## src/rtl/level_sequencer.sv

```systemverilog
// Game-flow controller: level sequencing, intro/hold timing, play timer and lives.
// Optional pause via `LEVEL_PAUSE_EN (P key toggles a frozen PLAY).
module level_sequencer #(
  parameter int unsigned NUM_LEVELS   = 4,
  parameter int unsigned INTRO_FRAMES = 60,
  parameter int unsigned HOLD_FRAMES  = 90,
  parameter int unsigned TIME_LIMIT   = 1800,
  parameter int unsigned LIVES        = 3
) (
  input  logic        frame_clk,
  input  logic        Reset,
  input  logic [63:0] keycode,
  input  logic        success,
  input  logic [4:0]  tbl_startx,
  input  logic [4:0]  tbl_starty,
  input  logic [4:0]  tbl_goalx,
  input  logic [4:0]  tbl_goaly,
  output logic [2:0]  level_idx,
  output logic [4:0]  startx,
  output logic [4:0]  starty,
  output logic [4:0]  goalx,
  output logic [4:0]  goaly,
  output logic        player_reset,
  output logic        freeze,
  output logic [10:0] frames_left,
  output logic [2:0]  lives_left,
  output logic [2:0]  state,
  output logic        game_won,
  output logic        game_over
);

  typedef enum logic [2:0] {
    IDLE  = 3'd0,
    LOAD  = 3'd1,
    INTRO = 3'd2,
    PLAY  = 3'd3,
    WIN   = 3'd4,
    FAIL  = 3'd5,
    DONE  = 3'd6,
    OVER  = 3'd7
  } state_t;

  localparam logic [7:0]  KEY_ENTER  = 8'h28;
  localparam logic [7:0]  KEY_ESC    = 8'h29;
  localparam logic [10:0] INTRO_M1   = 11'(INTRO_FRAMES - 1);
  localparam logic [10:0] HOLD_M1    = 11'(HOLD_FRAMES - 1);
  localparam logic [10:0] TIME_INIT  = 11'(TIME_LIMIT);
  localparam logic        TIMED      = (TIME_LIMIT != 0);
  localparam logic [2:0]  LAST_LEVEL = 3'(NUM_LEVELS - 1);
  localparam logic [2:0]  LIVES_INIT = 3'(LIVES);

  state_t      state_q, state_d;
  logic [2:0]  level_q, level_d;
  logic [4:0]  startx_q, startx_d, starty_q, starty_d;
  logic [4:0]  goalx_q, goalx_d, goaly_q, goaly_d;
  logic [10:0] frames_q, frames_d;
  logic [10:0] cnt_q, cnt_d;
  logic [2:0]  lives_q, lives_d;
  logic        player_reset_q, game_won_q, game_over_q;
  logic        enter_prev_q;
  logic        enter_now, esc_now, enter_edge;

`ifdef LEVEL_PAUSE_EN
  localparam logic [7:0] KEY_P = 8'h13;
  logic p_now, p_prev_q, p_edge;
  logic paused_q, paused_d;
`endif

  always_comb begin
    enter_now = 1'b0;
    esc_now   = 1'b0;
`ifdef LEVEL_PAUSE_EN
    p_now     = 1'b0;
`endif
    for (int unsigned i = 0; i < 8; i++) begin
      if (keycode[i*8 +: 8] == KEY_ENTER) enter_now = 1'b1;
      if (keycode[i*8 +: 8] == KEY_ESC)   esc_now   = 1'b1;
`ifdef LEVEL_PAUSE_EN
      if (keycode[i*8 +: 8] == KEY_P)     p_now     = 1'b1;
`endif
    end
  end

  assign enter_edge = enter_now && !enter_prev_q;
`ifdef LEVEL_PAUSE_EN
  assign p_edge = p_now && !p_prev_q;
`endif

  always_comb begin
    state_d  = state_q;
    level_d  = level_q;
    startx_d = startx_q;
    starty_d = starty_q;
    goalx_d  = goalx_q;
    goaly_d  = goaly_q;
    frames_d = frames_q;
    cnt_d    = cnt_q;
    lives_d  = lives_q;
`ifdef LEVEL_PAUSE_EN
    paused_d = paused_q;
`endif
    unique case (state_q)
      IDLE: begin
        if (enter_edge) begin
          level_d = '0;
          lives_d = LIVES_INIT;
          state_d = LOAD;
        end
      end
      LOAD: begin
        startx_d = tbl_startx;
        starty_d = tbl_starty;
        goalx_d  = tbl_goalx;
        goaly_d  = tbl_goaly;
        cnt_d    = INTRO_M1;
        state_d  = INTRO;
      end
      INTRO: begin
        if (cnt_q == '0) begin
          frames_d = TIME_INIT;
          state_d  = PLAY;
        end else begin
          cnt_d = cnt_q - 11'd1;
        end
      end
      PLAY: begin
        if (esc_now) begin
          state_d = IDLE;
`ifdef LEVEL_PAUSE_EN
        end else if (p_edge) begin
          paused_d = !paused_q;
        end else if (paused_q) begin
          frames_d = frames_q;
`endif
        end else if (success) begin
          cnt_d   = HOLD_M1;
          state_d = WIN;
        end else if (TIMED && frames_q == 11'd1) begin
          frames_d = '0;
          lives_d  = (lives_q == '0) ? '0 : lives_q - 3'd1;
          cnt_d    = HOLD_M1;
          state_d  = FAIL;
        end else if (TIMED) begin
          frames_d = frames_q - 11'd1;
        end
      end
      WIN: begin
        if (cnt_q == '0) begin
          if (level_q == LAST_LEVEL) begin
            state_d = DONE;
          end else begin
            level_d = level_q + 3'd1;
            state_d = LOAD;
          end
        end else begin
          cnt_d = cnt_q - 11'd1;
        end
      end
      FAIL: begin
        if (cnt_q == '0) state_d = (lives_q == '0) ? OVER : LOAD;
        else             cnt_d   = cnt_q - 11'd1;
      end
      DONE, OVER: begin
        if (enter_edge) state_d = IDLE;
      end
      default: state_d = IDLE;
    endcase
`ifdef LEVEL_PAUSE_EN
    if (state_d != PLAY) paused_d = 1'b0;
`endif
  end

  // Flag outputs are registered from the next state so they move with state.
  always_ff @(posedge frame_clk) begin
    if (Reset) begin
      state_q        <= IDLE;
      level_q        <= '0;
      startx_q       <= '0;
      starty_q       <= '0;
      goalx_q        <= '0;
      goaly_q        <= '0;
      frames_q       <= '0;
      cnt_q          <= '0;
      lives_q        <= LIVES_INIT;
      player_reset_q <= 1'b1;
      game_won_q     <= 1'b0;
      game_over_q    <= 1'b0;
      enter_prev_q   <= 1'b0;
`ifdef LEVEL_PAUSE_EN
      p_prev_q       <= 1'b0;
      paused_q       <= 1'b0;
`endif
    end else begin
      state_q        <= state_d;
      level_q        <= level_d;
      startx_q       <= startx_d;
      starty_q       <= starty_d;
      goalx_q        <= goalx_d;
      goaly_q        <= goaly_d;
      frames_q       <= frames_d;
      cnt_q          <= cnt_d;
      lives_q        <= lives_d;
      player_reset_q <= (state_d != PLAY);
      game_won_q     <= (state_d == DONE);
      game_over_q    <= (state_d == OVER);
      enter_prev_q   <= enter_now;
`ifdef LEVEL_PAUSE_EN
      p_prev_q       <= p_now;
      paused_q       <= paused_d;
`endif
    end
  end

`ifdef LEVEL_PAUSE_EN
  assign freeze = paused_q;
`else
  assign freeze = 1'b0;
`endif

  assign state        = state_q;
  assign level_idx    = level_q;
  assign startx       = startx_q;
  assign starty       = starty_q;
  assign goalx        = goalx_q;
  assign goaly        = goaly_q;
  assign frames_left  = frames_q;
  assign lives_left   = lives_q;
  assign player_reset = player_reset_q;
  assign game_won     = game_won_q;
  assign game_over    = game_over_q;

endmodule

```

## config.mk

```make
export PLATFORM = ihp-sg13g2
export DESIGN_NAME = level_sequencer
export DESIGN_NICKNAME = d
export VERILOG_FILES = /design/src/rtl/level_sequencer.sv
export SDC_FILE = /design/constraint.sdc
export NUM_CORES = 1
export LEC_CHECK = 0
export BUFFER_PORTS_ARGS = -buffer_cell sg13g2_buf_2
export CORE_MARGIN = 25
export CORE_UTILIZATION = 47
export CTS_BUF_LIST = sg13g2_buf_4 sg13g2_buf_8
export CTS_CLUSTER_SIZE = 4
export DETAILED_ROUTE_END_ITERATION = 16
export PLACE_DENSITY = 0.83
export SLEW_MARGIN = 20
export SYNTH_ARGS = -nofsm -noshare
export SYNTH_HDL_FRONTEND = slang
export SYNTH_SLANG_ARGS = --single-unit
```

## constraint.sdc

```tcl
create_clock -name frame_clk -period 4.2 [get_ports frame_clk]
set_clock_uncertainty 0.2 [all_clocks]
set_input_delay 0.42 -clock frame_clk [delete_from_list [all_inputs] [get_ports frame_clk]]
set_output_delay 0.42 -clock frame_clk [all_outputs]
set_load 0.01 [all_outputs]
```

## ihp-sg13g2_excerpts/config.mk

```make
# From ihp-sg13g2/config.mk (excerpt)
# The design's config.mk overrides what is set with ?=.
export DONT_USE_CELLS += \
sg13g2_lgcp_1 \
sg13g2_sighold \
sg13g2_slgcp_1 \
sg13g2_dfrbp_2
export MIN_ROUTING_LAYER    ?= Metal2
export MAX_ROUTING_LAYER    ?= Metal5
```

## ihp-sg13g2_excerpts/tech.lef

```lef
# From ihp-sg13g2/lef/sg13g2_tech.lef (excerpt)
LAYER Metal1
  TYPE ROUTING ;
  DIRECTION HORIZONTAL ;
  PITCH 0.42 ;
  WIDTH 0.16 ;
END Metal1
LAYER Metal2
  TYPE ROUTING ;
  DIRECTION VERTICAL ;
  PITCH 0.48 ;
  WIDTH 0.20 ;
END Metal2
LAYER Metal3
  TYPE ROUTING ;
  DIRECTION HORIZONTAL ;
  PITCH 0.42 ;
  WIDTH 0.20 ;
END Metal3
LAYER Metal4
  TYPE ROUTING ;
  DIRECTION VERTICAL ;
  PITCH 0.48 ;
  WIDTH 0.20 ;
END Metal4
LAYER Metal5
  TYPE ROUTING ;
  DIRECTION HORIZONTAL ;
  PITCH 0.42 ;
  WIDTH 0.20 ;
END Metal5
# From ihp-sg13g2/lef/sg13g2_stdcell.lef (excerpt)
SITE CoreSite
  CLASS CORE ;
  SIZE 0.48 BY 3.78 ;
END CoreSite
```

## ihp-sg13g2_excerpts/setRC.tcl

```tcl
# From ihp-sg13g2/setRC.tcl (excerpt)
# kohm/um and pF/um, for estimates until the routed wires are extracted.
set_layer_rc -layer Metal2 -resistance 2.53519E-03 -capacitance 1.69121E-04
set_layer_rc -layer Metal3 -resistance 1.54329E-03 -capacitance 1.82832E-04
set_layer_rc -layer Metal4 -resistance 6.31424E-04 -capacitance 1.66454E-04
set_layer_rc -layer Metal5 -resistance 6.84051E-04 -capacitance 8.57431E-05
set_wire_rc -signal -resistance 2.07259E-03 -capacitance 1.73072E-04
set_wire_rc -clock -resistance 2.48603E-03 -capacitance 1.44812E-04
```

## ihp-sg13g2_excerpts/cells.lib

```liberty
/* An excerpt, not the whole library; the values are those that the flow read. Cells: for some kinds
   of gate, the type with the most total area after synthesis of run 1. It also covers part of the
   worst setup path after synthesis of run 1. Delay tables are given for some arcs of that path, cut
   to the rows and columns near its slews and loads. Where several tables fit an arc's edges, the
   slowest sets its delay; tables that set no delay on this path are left out. Further tables are
   examples, with their first few index points only. Other cells, attributes and tables are omitted.
   */
/* ihp-sg13g2/lib/sg13g2_stdcell_typ_1p20V_25C.lib */
library (sg13g2_stdcell_typ_1p20V_25C) {
  delay_model : table_lookup;
  capacitive_load_unit (1,pf);
  leakage_power_unit : "1pW";
  time_unit : "1ns";
  voltage_unit : "1V";
  input_threshold_pct_fall : 50;
  input_threshold_pct_rise : 50;
  nom_temperature : 25;
  nom_voltage : 1.2;
  output_threshold_pct_fall : 50;
  output_threshold_pct_rise : 50;
  slew_lower_threshold_pct_fall : 20;
  slew_lower_threshold_pct_rise : 20;
  slew_upper_threshold_pct_fall : 80;
  slew_upper_threshold_pct_rise : 80;
  operating_conditions (sg13g2_stdcell_typ_1p20V_25C) {
    process : 1;
    temperature : 25;
    voltage : 1.2;
  }
  lu_table_template (TIMING_DELAY_7x7ds1) {
    variable_1 : input_net_transition;
    variable_2 : total_output_net_capacitance;
  }
  power_lut_template (passive_POWER_7x1ds1) {
    variable_1 : input_transition_time;
  }
  cell (sg13g2_a21o_1) {
    area : 12.7008;
    pin (X) {
      direction : "output";
      function : "((A1*A2)+B1)";
      timing () {
        related_pin : "B1";
        timing_sense : positive_unate;
        timing_type : combinational;
        when : "(A1 * !A2)";
        cell_fall (TIMING_DELAY_7x7ds1) {
          index_1 ("0.0186, 0.0966");
          index_2 ("0.001, 0.0234");
          values ( \
            "0.0901402, 0.154753", \
            "0.12255, 0.187535" \
          );
        }
      }
    }
    pin (A1) {
      direction : "input";
      capacitance : 0.00271758;
      rise_capacitance : 0.00270998;
      fall_capacitance : 0.00272519;
    }
    pin (A2) {
      direction : "input";
      capacitance : 0.00280734;
      rise_capacitance : 0.00285139;
      fall_capacitance : 0.00276328;
    }
    pin (B1) {
      direction : "input";
      capacitance : 0.00263163;
      rise_capacitance : 0.00269596;
      fall_capacitance : 0.00256731;
    }
  }
  cell (sg13g2_a21oi_1) {
    area : 9.072;
    cell_leakage_power : 114.477;
    pin (Y) {
      direction : "output";
      function : "!((A1*A2)+B1)";
    }
    pin (A1) {
      direction : "input";
      capacitance : 0.00301392;
      rise_capacitance : 0.00298592;
      fall_capacitance : 0.00304192;
    }
    pin (A2) {
      direction : "input";
      capacitance : 0.00304949;
      rise_capacitance : 0.00309582;
      fall_capacitance : 0.00300316;
    }
    pin (B1) {
      direction : "input";
      capacitance : 0.00287829;
      rise_capacitance : 0.0029488;
      fall_capacitance : 0.00280779;
    }
  }
  cell (sg13g2_dfrbpq_1) {
    area : 48.9888;
    cell_leakage_power : 510.516;
    pin (Q) {
      direction : "output";
      function : "IQ";
    }
    pin (CLK) {
      direction : "input";
      capacitance : 0.00276968;
      rise_capacitance : 0.00296935;
      fall_capacitance : 0.00253673;
      internal_power () {
        rise_power (passive_POWER_7x1ds1) {
          index_1 ("0.0186, 0.0966");
          values ( \
            "0.0110468, 0.0106605" \
          );
        }
      }
    }
    pin (D) {
      direction : "input";
      capacitance : 0.00141962;
      rise_capacitance : 0.00140953;
      fall_capacitance : 0.00142972;
    }
    pin (RESET_B) {
      direction : "input";
      capacitance : 0.00508666;
      rise_capacitance : 0.00509659;
      fall_capacitance : 0.00507838;
    }
    ff (IQ,IQN) {
      clear : "RESET_B'";
      clocked_on : "CLK";
      next_state : "D";
    }
  }
  cell (sg13g2_nand2_1) {
    area : 7.2576;
    cell_leakage_power : 81.2456;
    pin (Y) {
      direction : "output";
      function : "!(A*B)";
    }
    pin (A) {
      direction : "input";
      capacitance : 0.00288593;
      rise_capacitance : 0.00292764;
      fall_capacitance : 0.00284422;
    }
    pin (B) {
      direction : "input";
      capacitance : 0.00297812;
      rise_capacitance : 0.00309603;
      fall_capacitance : 0.0028602;
    }
  }
  cell (sg13g2_nand4_1) {
    area : 10.8864;
    pin (Y) {
      direction : "output";
      function : "!(A*B*C*D)";
      timing () {
        related_pin : "D";
        timing_sense : negative_unate;
        timing_type : combinational;
        cell_fall (TIMING_DELAY_7x7ds1) {
          index_1 ("0.0186, 0.0966");
          index_2 ("0.001, 0.0234");
          values ( \
            "0.0829563, 0.26089", \
            "0.108794, 0.289985" \
          );
        }
      }
    }
    pin (A) {
      direction : "input";
      capacitance : 0.00287103;
      rise_capacitance : 0.00290247;
      fall_capacitance : 0.00283958;
    }
    pin (B) {
      direction : "input";
      capacitance : 0.00301034;
      rise_capacitance : 0.00310698;
      fall_capacitance : 0.00291369;
    }
    pin (C) {
      direction : "input";
      capacitance : 0.00302907;
      rise_capacitance : 0.00313842;
      fall_capacitance : 0.00291972;
    }
    pin (D) {
      direction : "input";
      capacitance : 0.00299934;
      rise_capacitance : 0.00312127;
      fall_capacitance : 0.00287742;
    }
  }
  cell (sg13g2_nor2_1) {
    area : 7.2576;
    cell_leakage_power : 82.9235;
    pin (Y) {
      direction : "output";
      function : "!(A+B)";
    }
    pin (A) {
      direction : "input";
      capacitance : 0.00304068;
      rise_capacitance : 0.00301218;
      fall_capacitance : 0.00306918;
    }
    pin (B) {
      direction : "input";
      capacitance : 0.00291906;
      rise_capacitance : 0.00299277;
      fall_capacitance : 0.00284534;
    }
  }
  cell (sg13g2_nor3_1) {
    area : 9.072;
    pin (Y) {
      direction : "output";
      function : "!(A+B+C)";
      timing () {
        related_pin : "C";
        timing_sense : negative_unate;
        timing_type : combinational;
        cell_rise (TIMING_DELAY_7x7ds1) {
          index_1 ("0.0186, 0.0966, 0.174");
          index_2 ("0.001, 0.0234");
          values ( \
            "0.05497, 0.255903", \
            "0.079928, 0.28532", \
            "0.0963977, 0.315647" \
          );
        }
      }
    }
    pin (A) {
      direction : "input";
      capacitance : 0.00301098;
      rise_capacitance : 0.00297013;
      fall_capacitance : 0.00305182;
    }
    pin (B) {
      direction : "input";
      capacitance : 0.00302226;
      rise_capacitance : 0.00301265;
      fall_capacitance : 0.00303188;
    }
    pin (C) {
      direction : "input";
      capacitance : 0.00289876;
      rise_capacitance : 0.00297618;
      fall_capacitance : 0.00282134;
    }
  }
  cell (sg13g2_o21ai_1) {
    area : 9.072;
    cell_leakage_power : 126.64;
    pin (Y) {
      direction : "output";
      function : "!((A1+A2)*B1)";
    }
    pin (A1) {
      direction : "input";
      capacitance : 0.00337155;
      rise_capacitance : 0.00346418;
      fall_capacitance : 0.00327892;
    }
    pin (A2) {
      direction : "input";
      capacitance : 0.0033406;
      rise_capacitance : 0.00352754;
      fall_capacitance : 0.00315366;
    }
    pin (B1) {
      direction : "input";
      capacitance : 0.00320963;
      rise_capacitance : 0.00329962;
      fall_capacitance : 0.00311964;
    }
  }
  cell (sg13g2_or4_1) {
    area : 14.5152;
    pin (X) {
      direction : "output";
      function : "(A+B+C+D)";
      timing () {
        related_pin : "B";
        timing_sense : positive_unate;
        timing_type : combinational;
        cell_fall (TIMING_DELAY_7x7ds1) {
          index_1 ("0.174, 0.3294, 0.6408");
          index_2 ("0.001, 0.0234");
          values ( \
            "0.227657, 0.315357", \
            "0.258387, 0.349032", \
            "0.302247, 0.398725" \
          );
        }
      }
    }
    pin (A) {
      direction : "input";
      capacitance : 0.00258785;
      rise_capacitance : 0.00260102;
      fall_capacitance : 0.00257468;
    }
    pin (B) {
      direction : "input";
      capacitance : 0.00249715;
      rise_capacitance : 0.00253225;
      fall_capacitance : 0.00246206;
    }
    pin (C) {
      direction : "input";
      capacitance : 0.00246439;
      rise_capacitance : 0.00251537;
      fall_capacitance : 0.00241342;
    }
    pin (D) {
      direction : "input";
      capacitance : 0.00238229;
      rise_capacitance : 0.00248657;
      fall_capacitance : 0.00227801;
    }
  }
}
```

# Word-level counts from Yosys, hierarchy flattened
# Index checks and enable logic that the tools add are counted.
# Widths: inputs -> output; s select.
totals:
  register_bits: 55
  input_bits: 87
  output_inout_bits: 44
  word_cells: 116
op_classes:
  n_addsub: 4
  eq_ne: 37
  muxes: 47
  reduce_logical: 15
op_table:
  columns: ["op", "count"]
  rows:
  - ["$eq 8x6->1 const B", 16]
  - ["$mux 11", 8]
  - ["$mux 3", 18]
  - ["$pmux 11 s3", 1]
  - ["$pmux 11 s2", 1]
  - ["$sub 11x1->11 const B", 2]
  - ["$pmux 3 s7", 1]
  - ["$eq 3x3->1 const B", 6]
  - ["$mux 1", 16]
  - ["$ne 2x2->1 const B", 8]
  - ["$pmux 3 s2", 2]
  - ["$reduce_and 4->1", 3]
  - ["$eq 11x1->1 const B", 1]
  - ["$logic_not 11->1", 1]
  - ["$eq 3x2->1 const B", 3]
  - ["$logic_not 3->1", 2]
  - ["$reduce_bool 2->1", 3]
  - ["$reduce_and 5->1", 1]
  - ["$add 3x1->3 const B", 1]
  - ["$eq 3x1->1 const B", 1]
  - ["$ne 3x2->1 const B", 1]
  - ["$ne 3x3->1 const B", 1]
  - ["$reduce_bool 3->1", 1]
  - ["$reduce_or 3->1", 1]
  - ["4 further kinds", 4]

# Depth between registers and ports, before layout
# Gate-level depths: netlist of run 1.
logic_depth:
  word_depth: 13
  depth_mapped: 9
  depth_no_buf: 7

# Least setup slack after synthesis of run 1
# Ideal clock, no wire load.
synth_timing:
  path_type: "input port to flip-flop"
  startpoint: "input keycode[35]"
  endpoint: "register lives_q[1], in the netlist lives_left[1]"
  setup_time_ns: 0.119
  arrival_time_ns: 1.430
  required_ns: 3.881
  path_slack_ns: 2.451
  path_stages: 8
  n_path_buf: 1
  cell_sequence: "nor2b_1 > nand4_1 > nand4_1 > or4_1 > buf_1 > nor3_1 > o21ai_1 > a21o_1"
synth_via:
  elab_chain_len: 8
  word_cells_on_any_way: 14
synth_rtl:
  columns: ["element", "line_no", "source"]
  rows:
  - ["start, declared", "12", "input logic [63:0] keycode,"]
  - ["$eq 8x6->1", "76", "if (keycode[i*8 +: 8] == KEY_ENTER) enter_now = 1'b1;"]
  - ["$mux 1 (4 in series)", "76", null]
  - ["$logic_and 1x1->1", "84", "assign enter_edge = enter_now && !enter_prev_q;"]
  - ["$ne 2x2->1 (no line)", null, null]
  - ["$reduce_and 5->1 (no line) (*)", null, null]
  - ["end signal, assigned", "202", "lives_q <= lives_d;"]
  - ["end, declared", "58", "logic [2:0] lives_q, lives_d;"]
# Mark *: on every way between the ends. The rest lies on a longest branch, timed or not.
# A chain may end at the register's enable or synchronous reset.

# Worst setup path after layout of run 1
layout_timing:
  startpoint: "register cnt_q[0]"
  endpoint: "register cnt_q[6]"
layout_via:
  elab_chain_len: 3
  word_cells_on_any_way: 6
layout_rtl:
  columns: ["element", "line_no", "source"]
  rows:
  - ["start, declared", "57", "logic [10:0] cnt_q, cnt_d;"]
  - ["start signal, assigned", "201", "cnt_q <= cnt_d;"]
  - ["$sub 11x1->11 or $logic_not 11->1 (tied branches)", null, null]
  - ["$mux 11 or $ne 2x2->1 (tied branches)", null, null]
  - ["$pmux 11 s3 or $reduce_and 4->1 (tied branches)", null, null]
# Several ways; a longest one is shown, not always the timed one. The select of a mux whose other input is x is not followed.

# Cells and area after synthesis of run 1, for the excerpt's cell types
synth_cells_by_type:
  columns: ["cell_type", "count", "area_um2"]
  rows:
  - ["dfrbpq_1", 55, 2694.4]
  - ["a21oi_1", 55, 499.0]
  - ["nand2_1", 60, 435.5]
  - ["o21ai_1", 26, 235.9]
  - ["nand4_1", 21, 228.6]
  - ["nor2_1", 30, 217.7]
  - ["nor3_1", 17, 154.2]
  - ["a21o_1", 3, 38.1]
  - ["or4_1", 1, 14.5]
  - ["other types (25)", 111, 1045.0]
  - ["all cells", 379, 5562.9]

# Slew, load and delay along the worst setup path after synthesis of run 1
# Ideal clock, no wire load.
synth_launch:
  path_type: "input port to flip-flop"
  input_arrival_ns: 0.4200
synth_path_arcs:
  columns: ["cell_type", "arc", "edges", "input_slew_ns", "fanout", "load_cap_pF", "arc_delay_ns", "t_out_ns"]
  rows:
  - ["nor2b_1", "B_N to Y", "fall to fall", 0.0000, 2, 0.0058, 0.0624, 0.4824]
  - ["nand4_1", "D to Y", "fall to rise", 0.0315, 1, 0.0031, 0.0461, 0.5285]
  - ["nand4_1", "D to Y", "rise to fall", 0.0396, 4, 0.0143, 0.1962, 0.7247]
  - ["or4_1", "B to X", "fall to fall", 0.1906, 1, 0.0022, 0.2358, 0.9605]
  - ["buf_1", "A to X", "fall to fall", 0.0415, 6, 0.0178, 0.1040, 1.0644]
  - ["nor3_1", "C to Y", "fall to rise", 0.0636, 4, 0.0126, 0.1751, 1.2395]
  - ["o21ai_1", "A2 to Y", "rise to fall", 0.1972, 1, 0.0026, 0.0864, 1.3259]
  - ["a21o_1", "B1 to X", "fall to fall", 0.0485, 1, 0.0014, 0.1038, 1.4297]
synth_path_end:
  arrival_time_ns: 1.4297
  required_ns: 3.8810
  path_slack_ns: 2.4513

==> results of run 1 <==
-- per-layer routing --
| metal | share of wire, % | track usage, % | vias up |
|---|---|---|---|
| Metal4 | 2.3 | 0 | 0 |
| Metal5 | 0 | 0 | - |
| Metal2 | 52 | 17.99 | 1356 |
| Metal3 | 46 | 11.94 | 78 |
| Metal1 | - | - | 1692 |
-- worst register-to-register path, stage by stage, from the launching register on --
cell and delay, ns:
dfrbpq_1 0.24, nor4_2 0.31, nand3_1 0.30, nand2_2 0.12
nand2_2 0.07, o21ai_1 0.29, buf_1 0.23, or2_2 0.13
a21oi_1 0.06
-- cell type report --
type / instances / area (um^2) / share of cell area, %
Clock buffer: 9 / 130.6 / 1.802
Clock inverter: 1 / 5.443 / 0.07508
Inverter: 21 / 114.3 / 1.577
Multi-Input combinational cell: 285 / 2598 / 35.84
Sequential cell: 55 / 2694 / 37.16
Tie cell: 56 / 406.4 / 5.606
Timing Repair Buffer: 147 / 1301 / 17.94
-- report_power, final --
part	internal, mW	total, mW	switching (mW)
clock	0.0798	0.185	0.105
combinational	0.0482	0.108	0.0597
sequential	0.717	0.724	0.00661
-- placed cells by master (no fill, tap or decap), types with 2 or more instances in the layout --
master / n
a21oi_1: 55
nand2_2: 3
buf_1: 18
tiehi: 55
nor3_1: 17
or3_1: 2
and2_1: 6
or2_2: 3
nor4_1: 8
nand2_1: 60
nand3b_1: 2
buf_4: 9
inv_1: 22
nand2b_1: 6
dfrbpq_1: 55
nor2b_1: 20
or2_1: 3
o21ai_1: 26
and4_1: 2
a21o_1: 3
nor2_1: 30
nor4_2: 2
buf_2: 129
nand3_1: 5
a221oi_1: 4
nand4_1: 21
a22oi_1: 2
-- registers in the layout, indices dropped and copies added, names as in the netlist --
| signal | cells |
|---|---|
| starty | 5 |
| startx | 5 |
| lives_left | 3 |
| goaly | 5 |
| game_won | 1 |
| frames_left | 11 |
| cnt_q | 11 |
| state | 3 |
| player_reset | 1 |
| enter_prev_q | 1 |
| goalx | 5 |
| game_over | 1 |
| level_idx | 3 |
-- through the flow --
stage | cells | utilization, % | area [um^2]
2_1_floorplan | 433 | - | 5955
3_3_place_gp | 564 | 62.24 | 7114
3_5_place_dp | 564 | 62.24 | 7114
4_1_cts | 574 | 63.43 | 7250
5_1_grt | 574 | 63.43 | 7250
6_report | 574 | 63.43 | 7250
-- worst paths after layout --
path,start,end,slack [ns]
worst max register to register,cnt_q[0],cnt_q[6],2.11
worst min register to register,cnt_q[10],cnt_q[10],0.09
worst max-delay path,cnt_q[0],cnt_q[6],2.11
worst min-delay path,cnt_q[10],cnt_q[10],0.09
-- logic make-up (layout without fill, tap and decap cells) --
group | Yosys count | count (layout) | synth area share [%]
compound gates | 90 | 90 | 15.33
buf+inv | 37 | 178 | 4.599
xor+xnor | 1 | 1 | 0.2609
simple gates | 194 | 194 | 31.12
flops | 55 | 55 | 48.44
other cells | 2 | 56 | 0.2609
==> impl_metrics.xml, run 1 <==
<?xml version="1.0" encoding="UTF-8"?>
<metrics>
  <group name="run_status">
    <metric name="outcome" unit="">complete, no violations</metric>
  </group>
  <group name="clocking">
    <metric name="clockBufferDepth" unit="">2</metric>
    <metric name="cts_buffers" unit="">9</metric>
    <metric name="clkLatencyLatePin" unit="ns">0.23</metric>
    <metric name="clockRootBuffer" unit="">buf_4</metric>
    <metric name="clock_tree.htree_level_count" unit="">3</metric>
    <metric name="reg_clk_slew_reported_paths" unit="ns">0.05</metric>
    <metric name="clock_sink_count" unit="">55</metric>
    <metric name="tritoncts_clock_tree" unit="">built</metric>
    <metric name="cts.hold.buffers_added" unit="">0</metric>
    <metric name="postCtsSetupRepairBufs" unit="">0</metric>
    <metric name="cts_resized" unit="">0</metric>
  </group>
  <group name="floorplan">
    <metric name="start_util" unit="%">48.67</metric>
    <metric name="boundaryPins" unit="">131</metric>
    <metric name="die_width" unit="um">158.8</metric>
    <metric name="design.core.area" unit="um^2">11430</metric>
    <metric name="die-height" unit="um">158.8</metric>
    <metric name="die_area" unit="um^2">25220</metric>
    <metric name="tap-cell-count" unit="">0</metric>
    <metric name="row_count" unit="">28</metric>
  </group>
  <group name="synth">
    <metric name="yosys.cell_count.top_type" unit="">nand2_1</metric>
    <metric name="post_synthesis_cell_type_with_the_largest_combined_area" unit="">dfrbpq_1</metric>
    <metric name="synth-warning-count" unit="">1</metric>
    <metric name="yosys.area.top_type_share" unit="%">48.44</metric>
    <metric name="synth-seq-area-share" unit="%">48.44</metric>
    <metric name="synth_top_cells_by_area" unit="">dfrbpq_1 (48%), a21oi_1 (9.0%), nand2_1 (7.8%), o21ai_1 (4.2%), nand4_1 (4.1%)</metric>
    <metric name="average_instance_area_after_synthesis" unit="um^2">14.68</metric>
    <metric name="count_of_distinct_cell_types_in_the_synthesized_netlist" unit="">34</metric>
    <metric name="synthFlopType" unit="">dfrbpq_1</metric>
    <metric name="synth-seq-cells" unit="">55</metric>
    <metric name="post_synth_instance_area" unit="um^2">5563</metric>
    <metric name="synth_common_cells" unit="">nand2_1 (60), a21oi_1 (55), dfrbpq_1 (55)</metric>
    <metric name="syn-instance-count" unit="">379</metric>
  </group>
  <group name="drt">
    <metric name="detailedRoute.firstPassIterationCount" unit="">4</metric>
    <metric name="ant_nets" unit="">0</metric>
    <metric name="total_length_of_routed_metal4_wires" unit="um">319</metric>
    <metric name="routed_metal2_length" unit="mm">7.201</metric>
    <metric name="routed-wl-metal3" unit="mm">6.311</metric>
    <metric name="post-route-drc-count" unit="">0</metric>
    <metric name="initialDrtViolationCount" unit="">276</metric>
    <metric name="route.final.wire_length" unit="mm">13.83</metric>
    <metric name="routed-via-count" unit="">3126</metric>
    <metric name="routed_via_density" unit="">5.446</metric>
    <metric name="avgRoutedWirePerCell" unit="um">24.10</metric>
  </group>
  <group name="sta">
    <metric name="layout_min_cycle_time" unit="ns">2.091</metric>
    <metric name="drv_fanout" unit="">0</metric>
    <metric name="fin_crit_sh" unit="%">49.79</metric>
    <metric name="final_critical_path_setup_slack" unit="ns">2.109</metric>
    <metric name="timing.slew.headroom" unit="%">83.18</metric>
    <metric name="final-setup-viol-count" unit="">0</metric>
    <metric name="worst_pin_slew" unit="ns">0.4218</metric>
    <metric name="final_hold_violating_endpoints" unit="">0</metric>
    <metric name="finalHoldWorstSlack" unit="ns">0.09254</metric>
    <metric name="slew_viol_final" unit="">0</metric>
    <metric name="unrepaired_setup_endpoints_after_global_routing" unit="">no</metric>
    <metric name="timing.setup.tns" unit="ns">0</metric>
    <metric name="maxClockFrequency" unit="MHz">478.2</metric>
  </group>
  <group name="grt">
    <metric name="grt_usage" unit="%">7.321</metric>
    <metric name="global_route.overflow_total" unit="">0</metric>
    <metric name="grt_pass1_wl" unit="mm">21.27</metric>
    <metric name="number_of_global_route_vias_before_repair" unit="">3205</metric>
    <metric name="antenna_found_initial" unit="">0</metric>
    <metric name="grt_start_max_net_pins" unit="">9</metric>
  </group>
  <group name="layout">
    <metric name="num-fill-cells" unit="">627</metric>
    <metric name="syn2layout_area_growth" unit="%">30.33</metric>
    <metric name="drive_gt1_share" unit="%">25.96</metric>
    <metric name="nNetsFinal" unit="">662</metric>
    <metric name="diodes" unit="">0</metric>
  </group>
  <group name="critical_path">
    <metric name="setup.worst_path.class" unit="">reg -&gt; reg</metric>
    <metric name="critical_path.max_stage_delay" unit="ns">0.31</metric>
    <metric name="worst_r2r_path_depth" unit="">8</metric>
    <metric name="cp_num_buf_inv" unit="">1</metric>
    <metric name="critical_path_required" unit="ns">4.10</metric>
    <metric name="endpoint_kind" unit="">flop</metric>
    <metric name="path_delay_family" unit="">simple AND/OR/NAND/NOR gates</metric>
    <metric name="crit_path_max_fanout" unit="">8</metric>
    <metric name="critical_path.startpoint_type" unit="">flop</metric>
    <metric name="critical_path_s_slowest_cell" unit="">nor4_2</metric>
    <metric name="timing.critical_path.mode_cell" unit="">nand2_2</metric>
    <metric name="series_of_cell_instances_along_the_critical_path" unit="">nor4_2 -&gt; nand3_1 -&gt; nand2_2 -&gt; nand2_2 -&gt; o21ai_1 -&gt; buf_1 -&gt; or2_2 -&gt; a21oi_1</metric>
    <metric name="critical_path_cell_count" unit="">8</metric>
    <metric name="cp_data_arrival_time" unit="ns">1.99</metric>
  </group>
  <group name="placement">
    <metric name="dp.final_hpwl" unit="mm">11.83</metric>
    <metric name="place.gp.congestion" unit="">0.6002</metric>
    <metric name="pre_cts_ws" unit="ns">2.101</metric>
    <metric name="total_of_buffers_placed_on_input_and_output_ports" unit="">129</metric>
  </group>
  <group name="pwr">
    <metric name="report.power.total" unit="mW">1.017</metric>
    <metric name="ir_drop" unit="mV">3.662</metric>
    <metric name="power_per_unit_of_standard_cell_area" unit="nW/um^2">140.2</metric>
    <metric name="power_leakage" unit="nW">291.3</metric>
  </group>
  <group name="flow_run">
    <metric name="max_cap_check_violation_count" unit="">0</metric>
  </group>
  <group name="hold_path">
    <metric name="min_path_type" unit="">reg -&gt; reg</metric>
    <metric name="holdPathStages" unit="">2</metric>
  </group>
</metrics>
Note: power is estimated with default switching activity, not from simulation.
==> inputs of run 2 (changes only) <==
--- a/config.mk
+++ b/config.mk
@@ -11,7 +11,7 @@
 export CTS_BUF_LIST = sg13g2_buf_4 sg13g2_buf_8
 export CTS_CLUSTER_SIZE = 4
 export DETAILED_ROUTE_END_ITERATION = 16
-export PLACE_DENSITY = 0.83
+export PLACE_DENSITY = 0.86
 export SLEW_MARGIN = 20
 export SYNTH_ARGS = -nofsm -noshare
 export SYNTH_HDL_FRONTEND = slang
==> constraint.sdc (replaced) <==
create_clock -name frame_clk -period 1.82 [get_ports frame_clk]
set_clock_uncertainty 0.2 [all_clocks]
set_input_delay 0.182 -clock frame_clk [delete_from_list [all_inputs] [get_ports frame_clk]]
set_output_delay 0.182 -clock frame_clk [all_outputs]
set_load 0.01 [all_outputs]
==> run 2 against run 1 <==
- power rose by 140%
- register-to-register slack got worse by 2.0 ns
- highest routed layer unchanged
- largest cell class unchanged
- sequential share of layout area fell by 2.2 points
- critical path type unchanged
- routed wire length rose by 9.1%
==> impl_metrics.xml, run 2 (synthesis results as in run 1) <==
<?xml version="1.0" encoding="UTF-8"?>
<metrics>
  <group name="drt">
    <metric name="ant_nets" unit="">0</metric>
    <metric name="total_length_of_routed_metal4_wires" unit="um">579</metric>
    <metric name="routed-via-count" unit="">3403</metric>
    <metric name="avgRoutedWirePerCell" unit="um">24.86</metric>
    <metric name="route.final.wire_length" unit="mm">15.09</metric>
    <metric name="post-route-drc-count" unit="">0</metric>
    <metric name="routed-wl-metal3" unit="mm">6.718</metric>
    <metric name="routed_metal2_length" unit="mm">7.791</metric>
    <metric name="highest_layer" unit="">Metal4</metric>
    <metric name="detailedRoute.firstPassIterationCount" unit="">4</metric>
    <metric name="routed_via_density" unit="">5.606</metric>
    <metric name="initialDrtViolationCount" unit="">232</metric>
  </group>
  <group name="clocking">
    <metric name="clock_tree.htree_level_count" unit="">3</metric>
    <metric name="clock_sink_count" unit="">55</metric>
    <metric name="clockBufferDepth" unit="">2</metric>
    <metric name="cts_buffers" unit="">9</metric>
    <metric name="clockRootBuffer" unit="">buf_4</metric>
    <metric name="reg_clk_slew_reported_paths" unit="ns">0.05</metric>
    <metric name="clkLatencyLatePin" unit="ns">0.23</metric>
    <metric name="tritoncts_clock_tree" unit="">built</metric>
  </group>
  <group name="layout">
    <metric name="most-common-layout-cells" unit="">buf_2 (131), nand2_1 (60), a21oi_1 (55), dfrbpq_1 (55), tiehi (55)</metric>
    <metric name="drive_gt1_share" unit="%">25.37</metric>
    <metric name="most_common_cell_after_layout_fill_and_taps_aside" unit="">buf_2</metric>
    <metric name="num-fill-cells" unit="">575</metric>
    <metric name="syn2layout_area_growth" unit="%">38.58</metric>
    <metric name="diodes" unit="">0</metric>
    <metric name="nNetsFinal" unit="">695</metric>
  </group>
  <group name="sta">
    <metric name="slew_viol_final" unit="">0</metric>
    <metric name="final-setup-viol-count" unit="">0</metric>
    <metric name="timing.slew.headroom" unit="%">86.62</metric>
    <metric name="final_hold_violating_endpoints" unit="">0</metric>
    <metric name="worst_pin_slew" unit="ns">0.3355</metric>
    <metric name="final_critical_path_setup_slack" unit="ns">0.1057</metric>
    <metric name="timing.setup.tns" unit="ns">0</metric>
    <metric name="drv_fanout" unit="">0</metric>
    <metric name="finalHoldWorstSlack" unit="ns">0.09672</metric>
    <metric name="fin_crit_sh" unit="%">94.19</metric>
    <metric name="layout_min_cycle_time" unit="ns">1.714</metric>
    <metric name="maxClockFrequency" unit="MHz">583.3</metric>
  </group>
  <group name="placement">
    <metric name="pre_cts_ws" unit="ns">0.03449</metric>
    <metric name="place.gp.congestion" unit="">0.6202</metric>
    <metric name="total_of_buffers_placed_on_input_and_output_ports" unit="">129</metric>
    <metric name="dp.final_hpwl" unit="mm">12.17</metric>
  </group>
  <group name="critical_path">
    <metric name="critical_path.startpoint_type" unit="">flop</metric>
    <metric name="critical_path_required" unit="ns">1.72</metric>
    <metric name="reg2reg_from" unit="">frames_left[0]</metric>
    <metric name="setup.worst_path.class" unit="">reg -&gt; reg</metric>
    <metric name="r2r-end" unit="">cnt_q[1]</metric>
    <metric name="crit_path_max_fanout" unit="">6</metric>
    <metric name="endpoint_kind" unit="">flop</metric>
    <metric name="cp_data_arrival_time" unit="ns">1.62</metric>
    <metric name="rrSetupSlack" unit="ns">0.11</metric>
    <metric name="worst_r2r_path_depth" unit="">9</metric>
  </group>
  <group name="grt">
    <metric name="grt_start_max_net_pins" unit="">9</metric>
    <metric name="global_route.overflow_total" unit="">0</metric>
    <metric name="number_of_global_route_vias_before_repair" unit="">3309</metric>
    <metric name="grt_usage" unit="%">7.917</metric>
    <metric name="grt_pass1_wl" unit="mm">23.07</metric>
    <metric name="antenna_found_initial" unit="">0</metric>
  </group>
  <group name="floorplan">
    <metric name="row_count" unit="">28</metric>
    <metric name="tap-cell-count" unit="">0</metric>
    <metric name="die-height" unit="um">158.8</metric>
    <metric name="design.core.area" unit="um^2">11430</metric>
    <metric name="start_util" unit="%">48.67</metric>
    <metric name="die_area" unit="um^2">25220</metric>
    <metric name="die_width" unit="um">158.8</metric>
    <metric name="boundaryPins" unit="">131</metric>
  </group>
  <group name="flow_run">
    <metric name="max_cap_check_violation_count" unit="">0</metric>
  </group>
  <group name="hold_path">
    <metric name="whs_endpoint" unit="">cnt_q[10]</metric>
    <metric name="min_path_type" unit="">reg -&gt; reg</metric>
    <metric name="hold_path.startpoint" unit="">cnt_q[10]</metric>
    <metric name="holdPathStages" unit="">2</metric>
  </group>
  <group name="pwr">
    <metric name="power_leakage" unit="nW">275.4</metric>
    <metric name="ir_drop" unit="mV">2.302</metric>
    <metric name="power_per_unit_of_standard_cell_area" unit="nW/um^2">311.5</metric>
    <metric name="report.power.total" unit="mW">2.402</metric>
  </group>
  <group name="run_status">
    <metric name="outcome" unit="">complete, no violations</metric>
  </group>
</metrics>
run 2: area by class of cell:
cell class	instances	area (um^2)	share of cell area [%]
Clock buffer	9	130.6	1.695
Tie cell	56	406.4	5.272
Inverter	21	114.3	1.483
Timing Repair Buffer	180	1735	22.50
Sequential cell	55	2694	34.95
Multi-Input combinational cell	285	2624	34.03
Clock inverter	1	5.443	0.07060
run 2: worst max-delay path, cell delays in order, from the launching register on:
cell,delay (ns)
dfrbpq_1,0.25
nor2b_1,0.16
nand4_1,0.20
nor2b_1,0.15
a22oi_1,0.09
o21ai_1,0.13
buf_1,0.12
buf_1,0.07
or2_2,0.13
a21oi_1,0.08
run 2: per-stage QoR:
step	cells	area, um^2	util (%)
after detailed placement	570	7161	62.65
after global placement	570	7161	62.65
final	607	7709	67.44
after floorplan	433	5955	-
after global routing	607	7709	67.44
after CTS	601	7640	66.84
run 2: repair_timing:
action	4_1_cts	5_1_grt
setup buffers	0	6
hold buffers	21	0
endpoints found under the setup margin	0	16
gates resized for setup	0	3
hold endpoints to repair	23	0
run 2: how the worst max path moves through the flow:
stage               slack (ns)            from  cells after the start        to
CTS                       0.01  frames_left[4]                      8  cnt_q[5]
floorplan                 0.20        cnt_q[0]                      8  cnt_q[2]
detailed placement        0.03     keycode[38]                      9  cnt_q[9]
global placement          0.11     keycode[38]                      9  cnt_q[7]
finish                    0.11  frames_left[0]                      9  cnt_q[1]
global route            -0.006  frames_left[1]                      9  cnt_q[1]
run 2: per-layer routing:
metal,vias up,GRT usage (%)
Metal3,99,12.32
Metal5,-,0
Metal4,0,0
Metal2,1542,20.22
Metal1,1762,-
run 2: where the power goes:
group / switching [mW] / internal (mW)
Combinational: 0.150 / 0.142
Sequential: 0.0158 / 1.65
Clock: 0.255 / 0.184
Total: 0.421 / 1.98
==> inputs of run 3 (changes only) <==
--- a/config.mk
+++ b/config.mk
@@ -6,6 +6,7 @@
 export NUM_CORES = 1
 export LEC_CHECK = 0
 export BUFFER_PORTS_ARGS = -buffer_cell sg13g2_buf_2
+export CORE_ASPECT_RATIO = 0.7
 export CORE_MARGIN = 25
 export CORE_UTILIZATION = 47
 export CTS_BUF_LIST = sg13g2_buf_4 sg13g2_buf_8
==> run 3 against run 2 <==
- critical path depth shrank 3
- clock-buffer cell count is the same
- cell area shrank 0.47%
- critical endpoint is now game_won
- worst setup slack gained 0.035 ns
==> impl_metrics.xml, run 3 (synthesis results as in run 1) <==
<?xml version="1.0" encoding="UTF-8"?>
<metrics>
  <group name="hold_path">
    <metric name="whs_endpoint" unit="">level_idx[2]</metric>
    <metric name="hold_path.startpoint" unit="">level_idx[2]</metric>
    <metric name="min_path_type" unit="">reg -&gt; reg</metric>
    <metric name="holdPathStages" unit="">2</metric>
  </group>
  <group name="pwr">
    <metric name="report.power.total" unit="mW">2.418</metric>
    <metric name="pint" unit="mW">1.985</metric>
    <metric name="power_leakage" unit="nW">265.5</metric>
    <metric name="switching_share" unit="%">17.89</metric>
    <metric name="switchingPower" unit="uW">432.5</metric>
    <metric name="combPwrFrac" unit="%">12.5</metric>
    <metric name="ir_drop" unit="mV">5.251</metric>
    <metric name="sequentialPowerShare" unit="%">69.1</metric>
    <metric name="clkPwrFrac" unit="%">18.4</metric>
    <metric name="power_per_unit_of_standard_cell_area" unit="nW/um^2">315.1</metric>
  </group>
  <group name="clocking">
    <metric name="clkLatencyLatePin" unit="ns">0.24</metric>
    <metric name="clock_tree.htree_level_count" unit="">3</metric>
    <metric name="clockBufferDepth" unit="">2</metric>
    <metric name="reg_clk_slew_reported_paths" unit="ns">0.05</metric>
    <metric name="clock_sink_count" unit="">55</metric>
    <metric name="clockRootBuffer" unit="">buf_4</metric>
    <metric name="tritoncts_clock_tree" unit="">built</metric>
    <metric name="cts_buffers" unit="">9</metric>
  </group>
  <group name="sta">
    <metric name="timing.setup.tns" unit="ns">0</metric>
    <metric name="layout_min_cycle_time" unit="ns">1.679</metric>
    <metric name="timing.slew.headroom" unit="%">88.62</metric>
    <metric name="drv_fanout" unit="">0</metric>
    <metric name="unrepaired_setup_endpoints_after_global_routing" unit="">no</metric>
    <metric name="maxClockFrequency" unit="MHz">595.5</metric>
    <metric name="slew_viol_final" unit="">0</metric>
    <metric name="final_critical_path_setup_slack" unit="ns">0.1407</metric>
    <metric name="worst_pin_slew" unit="ns">0.2854</metric>
    <metric name="fin_crit_sh" unit="%">92.27</metric>
    <metric name="final_hold_violating_endpoints" unit="">0</metric>
    <metric name="finalHoldWorstSlack" unit="ns">0.09693</metric>
    <metric name="final-setup-viol-count" unit="">0</metric>
  </group>
  <group name="critical_path">
    <metric name="cp_data_arrival_time" unit="ns">1.59</metric>
    <metric name="endpoint_kind" unit="">flop</metric>
    <metric name="reg2reg_from" unit="">cnt_q[4]</metric>
    <metric name="r2r-end" unit="">game_won</metric>
    <metric name="worst_r2r_path_depth" unit="">6</metric>
    <metric name="rrSetupSlack" unit="ns">0.14</metric>
    <metric name="critical_path.startpoint_type" unit="">flop</metric>
    <metric name="crit_path_max_fanout" unit="">4</metric>
    <metric name="critical_path_required" unit="ns">1.73</metric>
    <metric name="setup.worst_path.class" unit="">reg -&gt; reg</metric>
    <metric name="critPathLaunch" unit="">cnt_q[4]</metric>
  </group>
  <group name="grt">
    <metric name="number_of_global_route_vias_before_repair" unit="">3370</metric>
    <metric name="grt_usage" unit="%">7.920</metric>
    <metric name="grt_start_max_net_pins" unit="">9</metric>
    <metric name="antenna_found_initial" unit="">0</metric>
    <metric name="global_route.overflow_total" unit="">0</metric>
    <metric name="grt_pass1_wl" unit="mm">23.03</metric>
  </group>
  <group name="layout">
    <metric name="layout.cells.non_filler" unit="">603</metric>
    <metric name="most_common_cell_after_layout_fill_and_taps_aside" unit="">buf_2</metric>
    <metric name="diodes" unit="">0</metric>
    <metric name="syn2layout_area_growth" unit="%">37.93</metric>
    <metric name="final_area" unit="um^2">7673</metric>
    <metric name="drive_gt1_share" unit="%">25.21</metric>
    <metric name="finished_core_util" unit="%">68.35</metric>
    <metric name="most-common-layout-cells" unit="">buf_2 (129), nand2_1 (60), a21oi_1 (55), dfrbpq_1 (55), tiehi (55)</metric>
    <metric name="nNetsFinal" unit="">691</metric>
  </group>
  <group name="floorplan">
    <metric name="tap-cell-count" unit="">0</metric>
    <metric name="row_count" unit="">23</metric>
    <metric name="boundaryPins" unit="">131</metric>
    <metric name="design.core.area" unit="um^2">11230</metric>
    <metric name="die_area" unit="um^2">25390</metric>
    <metric name="die_width" unit="um">180.0</metric>
    <metric name="start_util" unit="%">49.56</metric>
    <metric name="die-height" unit="um">141.0</metric>
  </group>
  <group name="run_status">
    <metric name="outcome" unit="">complete, no violations</metric>
  </group>
  <group name="placement">
    <metric name="place.gp.congestion" unit="">0.5014</metric>
    <metric name="dp.final_hpwl" unit="mm">12.46</metric>
    <metric name="post-place-cells" unit="">571</metric>
    <metric name="placed_cell_area" unit="um^2">7165</metric>
    <metric name="total_of_buffers_placed_on_input_and_output_ports" unit="">129</metric>
    <metric name="pre_cts_ws" unit="ns">0.1304</metric>
  </group>
  <group name="drt">
    <metric name="avgRoutedWirePerCell" unit="um">25.57</metric>
    <metric name="detailedRoute.firstPassIterationCount" unit="">4</metric>
    <metric name="routed-wl-metal3" unit="mm">5.928</metric>
    <metric name="total_length_of_routed_metal4_wires" unit="um">494</metric>
    <metric name="routed_via_density" unit="">5.655</metric>
    <metric name="route.final.wire_length" unit="mm">15.42</metric>
    <metric name="ant_nets" unit="">0</metric>
    <metric name="routed_metal2_length" unit="mm">8.997</metric>
    <metric name="routed-via-count" unit="">3410</metric>
    <metric name="post-route-drc-count" unit="">0</metric>
    <metric name="initialDrtViolationCount" unit="">261</metric>
  </group>
  <group name="flow_run">
    <metric name="max_cap_check_violation_count" unit="">0</metric>
  </group>
</metrics>
==> run 3: worst max path at each step <==
stage,endpoint,slack (ns),cells past startpoint
after global placement,cnt_q[2],0.15,9
final,game_won,0.14,6
after CTS,game_won,0.11,7
after detailed placement,cnt_q[3],0.13,8
after floorplan,cnt_q[2],0.20,8
after global routing,game_won,0.009,8
==> run 3: what timing repair did <==
| action | CTS | global route |
|---|---|---|
| setup buffers | 0 | 1 |
| hold buffers | 21 | 0 |
| gates resized for setup | 0 | 2 |
| setup endpoints to repair | 0 | 17 |
| endpoints found under the hold margin | 22 | 0 |
==> run 3: power by group through the flow <==
| stage | Clock [mW] | Sequential (mW) | Combinational, mW |
|---|---|---|---|
| 2_1_floorplan | 0 | 1.69 | 0.139 |
| 3_3_place_gp | 0 | 1.69 | 0.245 |
| 3_5_place_dp | 0 | 1.69 | 0.257 |
| 4_1_cts | 0.460 | 1.67 | 0.285 |
| 5_1_grt | 0.499 | 1.67 | 0.327 |
| 6_report | 0.446 | 1.67 | 0.301 |
==> run 3: metal layers <==
metal / share of wire, % / GRT usage, % / up-vias
Metal1: - / - / 1750
Metal2: 58 / 22.03 / 1567
Metal3: 38 / 11.05 / 93
Metal4: 3.2 / 0.05359 / 0
Metal5: 0 / 0 / -
==> run 3: critical path, stage by stage (launching register included) <==
cell	delay (ns)
dfrbpq_1	0.22
nor4_1	0.24
nand2_1	0.17
nor2b_1	0.18
a221oi_1	0.17
a221oi_1	0.23
nor2b_1	0.15
==> run 3: cell type report <==
class | instances | area (um^2)
multi-input combinational | 285 | 2613
sequential | 55 | 2694
tie | 56 | 406.4
inverter | 21 | 114.3
fill | 553 | 3553
clock buffer | 9 | 130.6
timing repair buffer | 176 | 1709
clock inverter | 1 | 5.443
